## config.mk

```make
export PLATFORM = ihp-sg13g2
export DESIGN_NAME = mux_scan_n
export DESIGN_NICKNAME = d
export VERILOG_FILES = /design/src/rtl/mux_scan_n.sv
export SDC_FILE = /design/constraint.sdc
export NUM_CORES = 1
export LEC_CHECK = 0
export BUFFER_PORTS_ARGS = -buffer_cell sg13g2_buf_2
export CAP_MARGIN = 40
export CORE_AREA = 18 18 81 84
export CTS_BUF_LIST = sg13g2_buf_16
export CTS_CLUSTER_DIAMETER = 100
export DETAILED_ROUTE_END_ITERATION = 8
export DIE_AREA = 0 0 99 102
export SETUP_SLACK_MARGIN = 0.15
export SLEW_MARGIN = 20
export SYNTH_ARGS = -nofsm -noshare
export SYNTH_HDL_FRONTEND = slang
export SYNTH_SLANG_ARGS = --single-unit
export TNS_END_PERCENT = 10
```

## constraint.sdc

```tcl
create_clock -name clk_i -period 4.2 [get_ports clk_i]
set_clock_uncertainty 0.2 [all_clocks]
set_input_delay 0.84 -clock clk_i [delete_from_list [all_inputs] [get_ports clk_i]]
set_output_delay 0.84 -clock clk_i [all_outputs]
set_load 0.01 [all_outputs]
```

## src/rtl/mux_scan_n.sv

```systemverilog
// mux_scan_n
//
// Registered N:1 channel multiplexer with two modes. In manual mode the
// channel is picked by sel_i. In auto-scan mode the block visits every
// channel in turn and stays on each one for DWELL cycles. It feeds
// time-shared consumers such as one display driver or one serial output
// stage that has to read several sources in turn.
//
// Parameters
//   N      channel count (2..16)
//   W      data width per channel (1..32)
//   DWELL  cycles spent on each channel in scan mode (1..255)
//   SELW   derived select width, clog2(N) with a minimum of 1
//
// Ports
//   clk_i    clock, all state changes on the rising edge
//   rst_i    asynchronous active-high reset
//   en_i     global enable; when low every register holds and wrap_o drops
//   mode_i   0 = manual select, 1 = auto scan
//   hold_i   scan mode only: freezes channel advance and dwell count
//   sel_i    channel select used in manual mode
//   a_i      packed channel data, channel k is a_i[k*W +: W]
//   y_o      registered data of the selected channel
//   ch_o     channel currently driving y_o
//   valid_o  y_o holds legal channel data
//   wrap_o   one-cycle strobe when the scan goes from channel N-1 to 0
module mux_scan_n #(
    parameter int N     = 5,
    parameter int W     = 1,
    parameter int DWELL = 4,
    localparam int SELW = (N < 2) ? 1 : $clog2(N)
) (
    input  logic              clk_i,
    input  logic              rst_i,
    input  logic              en_i,
    input  logic              mode_i,
    input  logic              hold_i,
    input  logic [SELW-1:0]   sel_i,
    input  logic [N*W-1:0]    a_i,
    output logic [W-1:0]      y_o,
    output logic [SELW-1:0]   ch_o,
    output logic              valid_o,
    output logic              wrap_o
);

    localparam int CW = (DWELL < 1) ? 1 : $clog2(DWELL + 1);

    localparam logic [SELW-1:0] CH_LAST    = SELW'(N - 1);
    localparam logic [SELW:0]   CH_COUNT   = (SELW + 1)'(N);
    localparam logic [CW-1:0]   DWELL_LAST = CW'(DWELL - 1);

    typedef enum logic [1:0] {
        ST_IDLE   = 2'd0,
        ST_MANUAL = 2'd1,
        ST_SCAN   = 2'd2
    } state_t;

    state_t          state_q, state_d;
    logic [W-1:0]    y_q, y_d;
    logic [SELW-1:0] ch_q, ch_d;
    logic            valid_q, valid_d;
    logic            wrap_q, wrap_d;
    logic [CW-1:0]   cnt_q, cnt_d;

    logic            sel_in_range_s;
    logic            ch_in_range_s;

    // Returns the data of channel idx; out-of-range indices give zero.
    function automatic logic [W-1:0] chan_data(input logic [N*W-1:0] bus,
                                               input logic [SELW-1:0] idx);
        logic [W-1:0] res;
        res = '0;
        for (int k = 0; k < N; k++) begin
            if (idx == SELW'(k)) begin
                res = bus[k*W +: W];
            end else begin
                res = res;
            end
        end
        return res;
    endfunction

    // Range checks are done one bit wider so that N = 2**SELW still compares correctly.
    assign sel_in_range_s = ({1'b0, sel_i} < CH_COUNT);
    assign ch_in_range_s  = ({1'b0, ch_q}  < CH_COUNT);

    // Next-state and next-output logic for the mode FSM and the scan datapath.
    always_comb begin
        state_d = state_q;
        y_d     = y_q;
        ch_d    = ch_q;
        valid_d = valid_q;
        cnt_d   = cnt_q;
        wrap_d  = 1'b0;

        if (en_i) begin
            case (state_q)
                ST_IDLE, ST_MANUAL, ST_SCAN: begin
                    if (!mode_i) begin
                        // Manual: follow sel, blank the output on an illegal select.
                        state_d = ST_MANUAL;
                        ch_d    = sel_i;
                        cnt_d   = '0;
                        if (sel_in_range_s) begin
                            y_d     = chan_data(a_i, sel_i);
                            valid_d = 1'b1;
                        end else begin
                            y_d     = '0;
                            valid_d = 1'b0;
                        end
                    end else if (state_q != ST_SCAN) begin
                        // Scan entry: start on the current channel (or 0 if it is
                        // illegal) with a fresh dwell; this is not a wrap.
                        state_d = ST_SCAN;
                        cnt_d   = '0;
                        if (ch_in_range_s) begin
                            ch_d = ch_q;
                        end else begin
                            ch_d = '0;
                        end
                        y_d     = chan_data(a_i, ch_d);
                        valid_d = 1'b1;
                    end else begin
                        // Running scan: count dwell, advance channel mod N.
                        state_d = ST_SCAN;
                        valid_d = 1'b1;
                        if (hold_i) begin
                            cnt_d = cnt_q;
                            ch_d  = ch_q;
                        end else if (cnt_q == DWELL_LAST) begin
                            cnt_d = '0;
                            if (ch_q == CH_LAST) begin
                                ch_d   = '0;
                                wrap_d = 1'b1;
                            end else begin
                                ch_d = ch_q + SELW'(1);
                            end
                        end else begin
                            cnt_d = cnt_q + CW'(1);
                        end
                        // y is loaded from the channel that ch will show after this edge.
                        y_d = chan_data(a_i, ch_d);
                    end
                end
                default: begin
                    state_d = ST_IDLE;
                end
            endcase
        end else begin
            state_d = state_q;
        end
    end

    // FSM state register.
    always_ff @(posedge clk_i or posedge rst_i) begin
        if (rst_i) begin
            state_q <= ST_IDLE;
        end else begin
            state_q <= state_d;
        end
    end

    // Output and dwell-counter registers.
    always_ff @(posedge clk_i or posedge rst_i) begin
        if (rst_i) begin
            y_q     <= '0;
            ch_q    <= '0;
            valid_q <= 1'b0;
            wrap_q  <= 1'b0;
            cnt_q   <= '0;
        end else begin
            y_q     <= y_d;
            ch_q    <= ch_d;
            valid_q <= valid_d;
            wrap_q  <= wrap_d;
            cnt_q   <= cnt_d;
        end
    end

    assign y_o     = y_q;
    assign ch_o    = ch_q;
    assign valid_o = valid_q;
    assign wrap_o  = wrap_q;

endmodule

```

==> impl_results.md, run 1 <==
- Master of the slowest instance on the critical path: sg13g2_or2_1
- Largest incremental delay on the critical path: 230 ps
- Top FF cell, synth: sg13g2_dfrbpq_1
- I/O Buffers: 18
- Maximum frequency from static timing analysis: 474.6 MHz
- Endpoint of the worst-slack reg-to-reg timing path: y_o
- Routed via count: 886
- Power density cells: 204.7 nW/um2
- Largest net degree at the start of global routing: 9
- Global-route total usage across every layer: under 10%
- Dpl cells: 132
- DRT Pass-1 Iters: 4
- Die ar.: between 10000 and 15000 um2
- Post-Syn Instances: 112
- Std-Cell Rows: 17
- Dominant cells by area after synthesis: sg13g2_dfrbpq_1 36%, sg13g2_o21ai_1 13%, sg13g2_nand2_1 5.8%, sg13g2_a21oi_1 4.8%, sg13g2_nor2_1 4.4%
- Number of max-fanout violations in the final report: 0
- Portion of synthesized cell area occupied by the leading cell type: 36.00%
- Detailed-placement wirelength estimate: between 2000 and 3000 um
- Startpoint types: input pin
- DIE HEIGHT: 102 um
- Resized cells post-CTS: 0
- Leading area contributor after synthesis: sg13g2_dfrbpq_1
- First-pass GRT wire length: roughly 5500 um
- Unrepaired setup endpoints after global routing: false
- Final GP Congestion: 0.4686
- Reg-to-reg startpoint: cnt_q[0]
- Post-synth design cell area: approximately 1500 um2
- Total Wirelength: 3248 um
- Syn Area/Cell: around 13 um2
- Tapcell Cnt: 0
- DRC violations left: 0
- Post-synthesis sequential element count: 11
- Leakage power: 145.0 nW
- Maximum level of the CTS H-tree: 1
- Slew at the pin with the worst max-slew slack: around 330 ps
- Worst-case vdd ir drop: approximately 2.8 mV
- Bufs on Longest Clock Path: 2
- Leading post-synthesis cells by instance count: 22 x sg13g2_o21ai_1, 12 x sg13g2_nand2_1, 11 x sg13g2_dfrbpq_1
- Overflow left after global routing: 0
- Largest fanout of any net on the critical path: 6
- Post-CTS Hold Buffers: 0
- Outcome: complete, no violations
- CP cell instances: buf_2 -> nand3b_1 -> or2_1 -> o21ai_1 -> a221oi_1 -> or4_1 -> a221oi_1
- Starting density of the core: between 30% and 40%
- I/O pin count: 19
- Critical path depth: 7
- Bufs and invs on worst path: 1
- Total setup violations reported at the end of the flow: 0
- Final hold violation count: 0
- YS warnings: 1
- Worst setup path start: hold_i
- CTS clock-pin slew for the worst setup and hold paths: approximately 20 ps
- Area Growth Syn to Fin: 20.24%
- Most frequent cell on the critical path: sg13g2_a221oi_1
- Worst Hold Margin: 104.1 ps
- Most used standard cell by instance count after synthesis: sg13g2_o21ai_1
- Register-to-register setup slack: 2690 ps
- Clock root buffer: sg13g2_buf_16
- Antenna diodes: 0
- Min Tclk post-route: 2107 ps
- Clock latency of the later-clocked register in the worst-skew pair: 120 ps
- Vias per inst: 6.515
- Util after Layout: between 40% and 50%
- Setup bufs post-CTS: 0
- Floorplan Core Area: 4010 um2
- Worst hold-check path type: reg2reg
- Kind of critical path: in2reg
- Number of routed nets with antenna violations: 0
- Starting DRT DRC Count: 37
- DR WL/cell: 23.88 um
- Final TNS setup: 0 ps
- Number of antenna violations at the first check in global routing: 0
- Num CTS Buffers: 3
- Sequential fraction of the synthesis area: a little over a third
- Portion of the clock cycle consumed by the worst path in the final layout: between 50% and 60%
- Horizontal die dimension: a little under 100 um
- Share of cells above drive strength 1: approximately 15%
- Required time at the endpoint of the critical path: between 3000 and 4000 ps
- Number of global-route vias before repair: 941
- Slew headroom: 86.83%
- Critical path capture point type: register
- Nets@finish: 150
- Data arrival time of the critical path: 1890 ps
- FF-to-FF path depth: 6
- Final cell count without fillers: 136
- Clock sink count: 11
- Largest delay share family, worst path: simple AND/OR/NAND/NOR gates
- Max Transition Viols Final: 0
- CTS tree: built
- Crit path to: y_o
- Synth cell types: 26
- Count of max-cap constraint violations: 0
- Syn_nets: 125
layer usage:
metal / vias to the layer above / GRT usage, % / wire length (um)
Metal5: - / 0 / 0
Metal4: 0 / 0 / 141
Metal3: 25 / 6.838 / 1328
Metal2: 404 / 13.16 / 1779
Metal1: 457 / - / -
worst register-to-register path, delay by kind of cell, from the launching register on:
| family | cells | stage delay, ps |
|---|---|---|
| AO/OA/AOI/OAI | 3 | 340 |
| flip-flops | 1 | 200 |
| AND/OR/NAND/NOR | 3 | 640 |
layout by cell type (no fill, tap or decap), types with 5 or more instances in the layout:
master / instances
sg13g2_o21ai_1: 22
sg13g2_buf_2: 18
sg13g2_nand2_1: 12
sg13g2_dfrbpq_1: 11
sg13g2_inv_1: 9
sg13g2_nor2_1: 9
sg13g2_a21oi_1: 8
sg13g2_buf_1: 6
sg13g2_nor2b_1: 5
flip-flops by register name (all words and copies together) (netlist names):
signal,count
valid_o,1
ch_o,3
state_q,2
cnt_q,3
wrap_o,1
y_o,1
cells by family after synthesis:
family	after synthesis	synth area share, %
compound gates	40	26.66
buf+inv	12	5.940
flops	11	36.00
mux	2	3.758
simple gates	47	27.64
how the worst min path moves through the flow:
stage,cells after the start,to,slack (ps),start
after floorplan,2,state_q[0],90,state_q[0]
after global placement,2,ch_o[2],100,ch_o[2]
after detailed placement,2,y_o,100,y_o
after CTS,2,y_o,110,y_o
after global routing,2,cnt_q[1],120,cnt_q[1]
final,2,y_o,100,y_o
through the flow:
stage               worst slack [ps]  total power, W  instance area (um2)
CTS                             2114       0.0003713                 1800
finish                          2093       0.0003685                 1800
detailed placement              1990       0.0002303                 1658
global placement                2016       0.0002296                 1658
global route                    1977       0.0003860                 1800
floorplan                       2163       0.0002061                 1497
layout make-up:
| class | count | area (um2) |
|---|---|---|
| Fill cell | 258 | 2210 |
| Multi-Input combinational cell | 89 | 869.1 |
| Sequential cell | 11 | 538.9 |
| Timing Repair Buffer | 24 | 206.8 |
| Clock buffer | 3 | 136.1 |
| Inverter | 8 | 43.55 |
| Clock inverter | 1 | 5.443 |
power breakdown:
group	switching, W	total (W)	internal (W)
Combinational	0.0000425	0.0000701	0.0000276
Sequential	0.00000545	0.000160	0.000154
Clock	0.0000338	0.000139	0.000105
No activity file was read; power rests on OpenSTA's default activity.
==> inputs of run 2 (changes only) <==
==> constraint.sdc (replaced) <==
create_clock -name clk_i -period 2.05 [get_ports clk_i]
set_clock_uncertainty 0.2 [all_clocks]
set_input_delay 0.41 -clock clk_i [delete_from_list [all_inputs] [get_ports clk_i]]
set_output_delay 0.41 -clock clk_i [all_outputs]
set_load 0.01 [all_outputs]
==> run 2 against run 1 <==
Compared with the run above:
- final area up 0.81%
- via count up 0.11%
- register-to-register slack worse by 2100 ps
- die area unchanged
- critical path type unchanged
- worst hold slack worse by 4.3 ps
- power up 100%
- highest routed layer unchanged
==> impl_results.md, run 2 (synthesis gave the netlist of run 1 again) <==
- Post-CTS Hold Buffers: 0
- CTS tree: built
- Slew headroom: 88.72%
- Outcome: complete, no violations
- Final GP Congestion: roughly 0.47
- Number of routed nets with antenna violations: 0
- Setup bufs post-CTS: 0
- Bufs on Longest Clock Path: 2
- Slew at the pin with the worst max-slew slack: 282.8 ps
- Clock root buffer: sg13g2_buf_16
- Count of max-cap constraint violations: 0
- DR WL/cell: 23.54 um
- Commonest non-fill, non-tap cell in the layout: sg13g2_o21ai_1
- Die ar.: just over 10000 um2
- Critical path capture point type: register
- Clock latency of the later-clocked register in the worst-skew pair: 120 ps
- Area used by multi-input combinational logic: 869.1 um2
- Number of global-route vias before repair: 912
- Final TNS setup: 0 ps
- I/O Buffers: 18
- Routed via count: about 890
- Maximum level of the CTS H-tree: 1
- Num CTS Buffers: 3
- Startpoint types: input pin
- Register area: 538.9 um2
- Number of max-fanout violations in the final report: 0
- Worst hold-check path type: reg2reg
- Number of filler instances in the final layout: between 200 and 300
- Tapcell Cnt: 0
- Kind of critical path: in2reg
- Required time at the endpoint of the critical path: 1830 ps
- Power density cells: 414.2 nW/um2
- CTS clock-pin slew for the worst setup and hold paths: 20 ps
- Floorplan Core Area: about 4000 um2
- Number of antenna violations at the first check in global routing: 0
- Clock sink count: 11
- DIE HEIGHT: 102 um
- Share of cells above drive strength 1: 15.22%
- I/O pin count: 19
- Antenna diodes: 0
- Largest net degree at the start of global routing: 9
- DRC violations left: 0
- Maximum frequency from static timing analysis: 601.1 MHz
- Std-Cell Rows: 17
- Data arrival time of the critical path: 1450 ps
- Overflow left after global routing: 0
- Nets@finish: between 150 and 200
- Total Wirelength: between 3000 and 4000 um
- Detailed-placement wirelength estimate: about 2600 um
- Min Tclk post-route: between 1500 and 2000 ps
- Starting DRT DRC Count: 50
- Total setup violations reported at the end of the flow: 0
- Dpl cells: 134
- Final cell count without fillers: around 140
- DRT Pass-1 Iters: 4
- Unrepaired setup endpoints after global routing: false
- Resized cells post-CTS: 0
- Leakage power: 143.7 nW
- Horizontal die dimension: between 90 and 100 um
- First-pass GRT wire length: 5256 um
- Area Growth Syn to Fin: 21.21%
- Global-route total usage across every layer: about 4.7%
- Max Transition Viols Final: 0
- Final hold violation count: 0
- Largest fanout of any net on the critical path: 6
- Portion of the clock cycle consumed by the worst path in the final layout: 81.16%
- Commonest cells after routing, fill and taps aside: 22 x sg13g2_o21ai_1, 18 x sg13g2_buf_2, 12 x sg13g2_nand2_1
- Vias per inst: 6.428
- Worst-case vdd ir drop: 2.134 mV
- Starting density of the core: a little under two fifths
[run 2: changes by cell type in the layout (fill, tap and decap cells not counted), sizes merged]
cell,delta
buf,+2
[run 2: routing by layer]
| metal | part of all wire [%] | wire [um] | track usage, % |
|---|---|---|---|
| Metal2 | 59 | 1906 | 12.55 |
| Metal3 | 39 | 1281 | 6.652 |
| Metal4 | 1.9 | 61 | 0 |
| Metal5 | 0 | 0 | 0 |
[run 2: critical path: stages]
cell	delay, ps
sg13g2_buf_2	70
sg13g2_nand3b_1	200
sg13g2_or2_1	220
sg13g2_o21ai_1	120
sg13g2_a221oi_1	100
sg13g2_or4_1	220
sg13g2_a221oi_1	110
[run 2: layout make-up]
cell class                      count  share of cell area (%)
Multi-Input combinational cell     89                   47.90
Clock buffer                        3                   7.500
Timing Repair Buffer               26                   12.20
Inverter                            8                   2.400
Sequential cell                    11                   29.70
Clock inverter                      1                  0.3000
[run 2: report_power, final]
group	internal, W	switching (W)
Sequential	0.000316	0.0000131
Clock	0.000214	0.0000666
Combinational	0.0000564	0.0000846
Total	0.000587	0.000164
[run 2: final timing paths]
path | startpoint | endpoint | slack [ps] | cells after the start
worst max-delay path | hold_i | y_o | 390 | 7
min in group asynchronous | rst_i | valid_o | 390 | 2
worst min-delay path | y_o | y_o | 100 | 2
worst min register to register | y_o | y_o | 100 | 2
max in group asynchronous | rst_i | y_o | 990 | 3
worst max register to register | cnt_q[0] | y_o | 550 | 6
[run 2: per-stage QoR]
stage | power, W | instance area, um2 | setup WS (ps) | utilization [%] | hold slack (ps)
2_1_floorplan | 0.0004222 | 1497 | 442.9 | - | 85.21
3_3_place_gp | 0.0004696 | 1673 | 300.4 | 41.72 | 100.7
3_5_place_dp | 0.0004709 | 1673 | 281.5 | 41.72 | 100.7
4_1_cts | 0.0007533 | 1814 | 402.6 | 45.25 | 107.8
5_1_grt | 0.0007812 | 1814 | 307.0 | 45.25 | 122.7
6_report | 0.0007515 | 1814 | 386.3 | 45.25 | 99.77
==> inputs of run 3 (changes only) <==
==> constraint.sdc (replaced) <==
create_clock -name clk_i -period 1.51 [get_ports clk_i]
set_clock_uncertainty 0.2 [all_clocks]
set_input_delay 0.302 -clock clk_i [delete_from_list [all_inputs] [get_ports clk_i]]
set_output_delay 0.302 -clock clk_i [all_outputs]
set_load 0.01 [all_outputs]
==> run 3 against run 2 <==
Compared with the run above:
- sequential share of layout area decreased by 1.2 points
- critical endpoint unchanged
- power up 37%
- highest routed layer unchanged
- largest power group unchanged
- wire length up 2.0%
==> impl_results.md, run 3 (synthesis gave the netlist of run 1 again) <==
- Outcome: complete, no violations
- Endpoint of the worst-slack reg-to-reg timing path: y_o
- Kind of critical path: in2reg
- Count of max-cap constraint violations: 0
- I/O Buffers: 18
- Critical path capture point type: register
- Total setup violations reported at the end of the flow: 0
- Slew headroom: around nine tenths
- Std-Cell Rows: 17
- DR WL/cell: 22.55 um
- Reg-to-reg startpoint: cnt_q[0]
- Worst-case vdd ir drop: 3.111 mV
- Final GP Congestion: 0.4569
- Post-placement cell area: 1735 um2
- Register-to-register setup slack: around 100 ps
- FF-to-FF path depth: 6
- Overflow left after global routing: 0
- Wire length on Metal3: 1410 um
- CTS tree: built
- Worst hold-check path type: reg2reg
- DRC violations left: 0
- Min Tclk post-route: roughly 1500 ps
- Post-CTS Hold Buffers: 0
- Unrepaired setup endpoints after global routing: true
- Largest fanout of any net on the critical path: 4
- Required time at the endpoint of the critical path: 1290 ps
- Starting DRT DRC Count: 77
- Nets@finish: 161
- Total routed wire length on the Metal2 layer: approximately 1800 um
- Horizontal die dimension: 99 um
- Commonest non-fill, non-tap cell in the layout: sg13g2_o21ai_1
- Area Growth Syn to Fin: 26.18%
- Maximum level of the CTS H-tree: 1
- Clock sink count: 11
- Clock latency of the later-clocked register in the worst-skew pair: 120 ps
- Proportion of power drawn by combinational gates: 19.2%
- CTS clock-pin slew for the worst setup and hold paths: roughly 20 ps
- Global-route total usage across every layer: around 5%
- Switching share of power: between 20% and 30%
- Hold-critical path endpoint: y_o
- Share of cells above drive strength 1: 17.01%
- Bufs on Longest Clock Path: 2
- Num CTS Buffers: 3
- Most frequent cell on the critical path: sg13g2_a221oi_1
- Total Wirelength: 3315 um
- CP cell instances: buf_2 -> nand3b_1 -> or2_1 -> o21ai_1 -> a221oi_1 -> or4_1 -> a221oi_1
- Floorplan Core Area: 4010 um2
- Number of filler instances in the final layout: about 260
- Antenna diodes: 0
- Master of the slowest instance on the critical path: sg13g2_or2_1
- Util after Layout: between 40% and 50%
- Wire length on Metal4: 96 um
- Clock root buffer: sg13g2_buf_16
- Routed via count: 911
- Internal Pwr Total: 0.0008012 W
- Final hold violation count: 0
- Data arrival time of the critical path: between 1000 and 1500 ps
- Die ar.: about 10000 um2
- Switch Pwr: 0.0002306 W
- Maximum frequency from static timing analysis: approximately 690 MHz
- Final design area excluding fillers: approximately 1900 um2
- Starting density of the core: 37.33%
- Portion of the clock cycle consumed by the worst path in the final layout: 96.19%
- Number of global-route vias before repair: a little over 900
- First-pass GRT wire length: 5515 um
- Power density cells: ~550 nW/um2
- Largest net degree at the start of global routing: 9
- DIE HEIGHT: 102 um
- Tapcell Cnt: 0
- Share of total power in sequential cells: 43.4%
- Slew at the pin with the worst max-slew slack: 225.8 ps
- DRT Pass-1 Iters: 4
- Cells on Worst Hold Path: 2
- Number of antenna violations at the first check in global routing: 0
- Startpoint of the lowest-slack hold path: y_o
- Number of routed nets with antenna violations: 0
- Vias per inst: 6.197
- Number of max-fanout violations in the final report: 0
- Commonest cells after routing, fill and taps aside: 22 x sg13g2_o21ai_1, 21 x sg13g2_buf_2, 14 x sg13g2_buf_1
- Detailed-placement wirelength estimate: approximately 2600 um
- Max Transition Viols Final: 0
- Startpoint types: input pin
- Largest incremental delay on the critical path: around 190 ps
- Clock network power share: 37.4%
- I/O pin count: 19
- Leakage power: 139.8 nW
run 3: cell type report:
class	instances	area (um2)	share of cell area, %
clock buffer	3	136.1	7.205
clock inverter	1	5.443	0.2882
inverter	8	43.55	2.305
multi-input combinational	89	872.7	46.21
sequential	11	538.9	28.53
timing repair buffer	35	292.1	15.47
run 3: critical path: cells and delay by family:
| family | cells | cell delay (ps) |
|---|---|---|
| compound gates | 3 | 320 |
| buf+inv | 1 | 60 |
| simple gates | 3 | 550 |
run 3: routing by layer:
layer | GRT usage [%] | share of wire, % | up-vias
Metal2 | 12.08 | 55 | 409
Metal1 | - | - | 478
Metal3 | 7.915 | 43 | 24
Metal5 | 0 | 0 | -
Metal4 | 0 | 2.9 | 0
run 3: worst max-delay path by stage:
stage          startpoint  end  slack [ps]  depth (start not counted)
2_1_floorplan      hold_i  y_o          40                          5
3_3_place_gp       hold_i  y_o           1                          7
3_5_place_dp       hold_i  y_o         -20                          7
4_1_cts            hold_i  y_o         100                          7
5_1_grt            hold_i  y_o           8                          7
6_report           hold_i  y_o          60                          7
run 3: timing repair:
item | CTS | global route
pin swaps | 3 | 1
setup buffers | 0 | 1
gates cloned | 0 | 0
gates resized for setup | 0 | 2
endpoints found under the setup margin | 4 | 4
hold endpoints to repair | 0 | 0
run 3: through the flow:
step | worst slack (ps) | setup TNS, ps | hold WS (ps) | power [W] | std cells
after floorplan | 44.63 | 0 | 85.21 | 0.0005733 | 112
after global placement | 1.004 | 0 | 97.77 | 0.0006440 | 142
after detailed placement | -20.77 | -20.77 | 96.62 | 0.0006452 | 142
after CTS | 97.83 | 0 | 103.7 | 0.001034 | 146
after global routing | 7.963 | 0 | 128.6 | 0.001077 | 147
final | 57.55 | 0 | 106.9 | 0.001032 | 147
run 3: power by group through the flow:
stage | clock network (W) | logic (W) | registers [W]
floorplan | 0 | 0.000122 | 0.000451
global placement | 0 | 0.000194 | 0.000450
detailed placement | 0 | 0.000194 | 0.000451
CTS | 0.000390 | 0.000195 | 0.000449
global route | 0.000403 | 0.000222 | 0.000452
finish | 0.000386 | 0.000199 | 0.000448
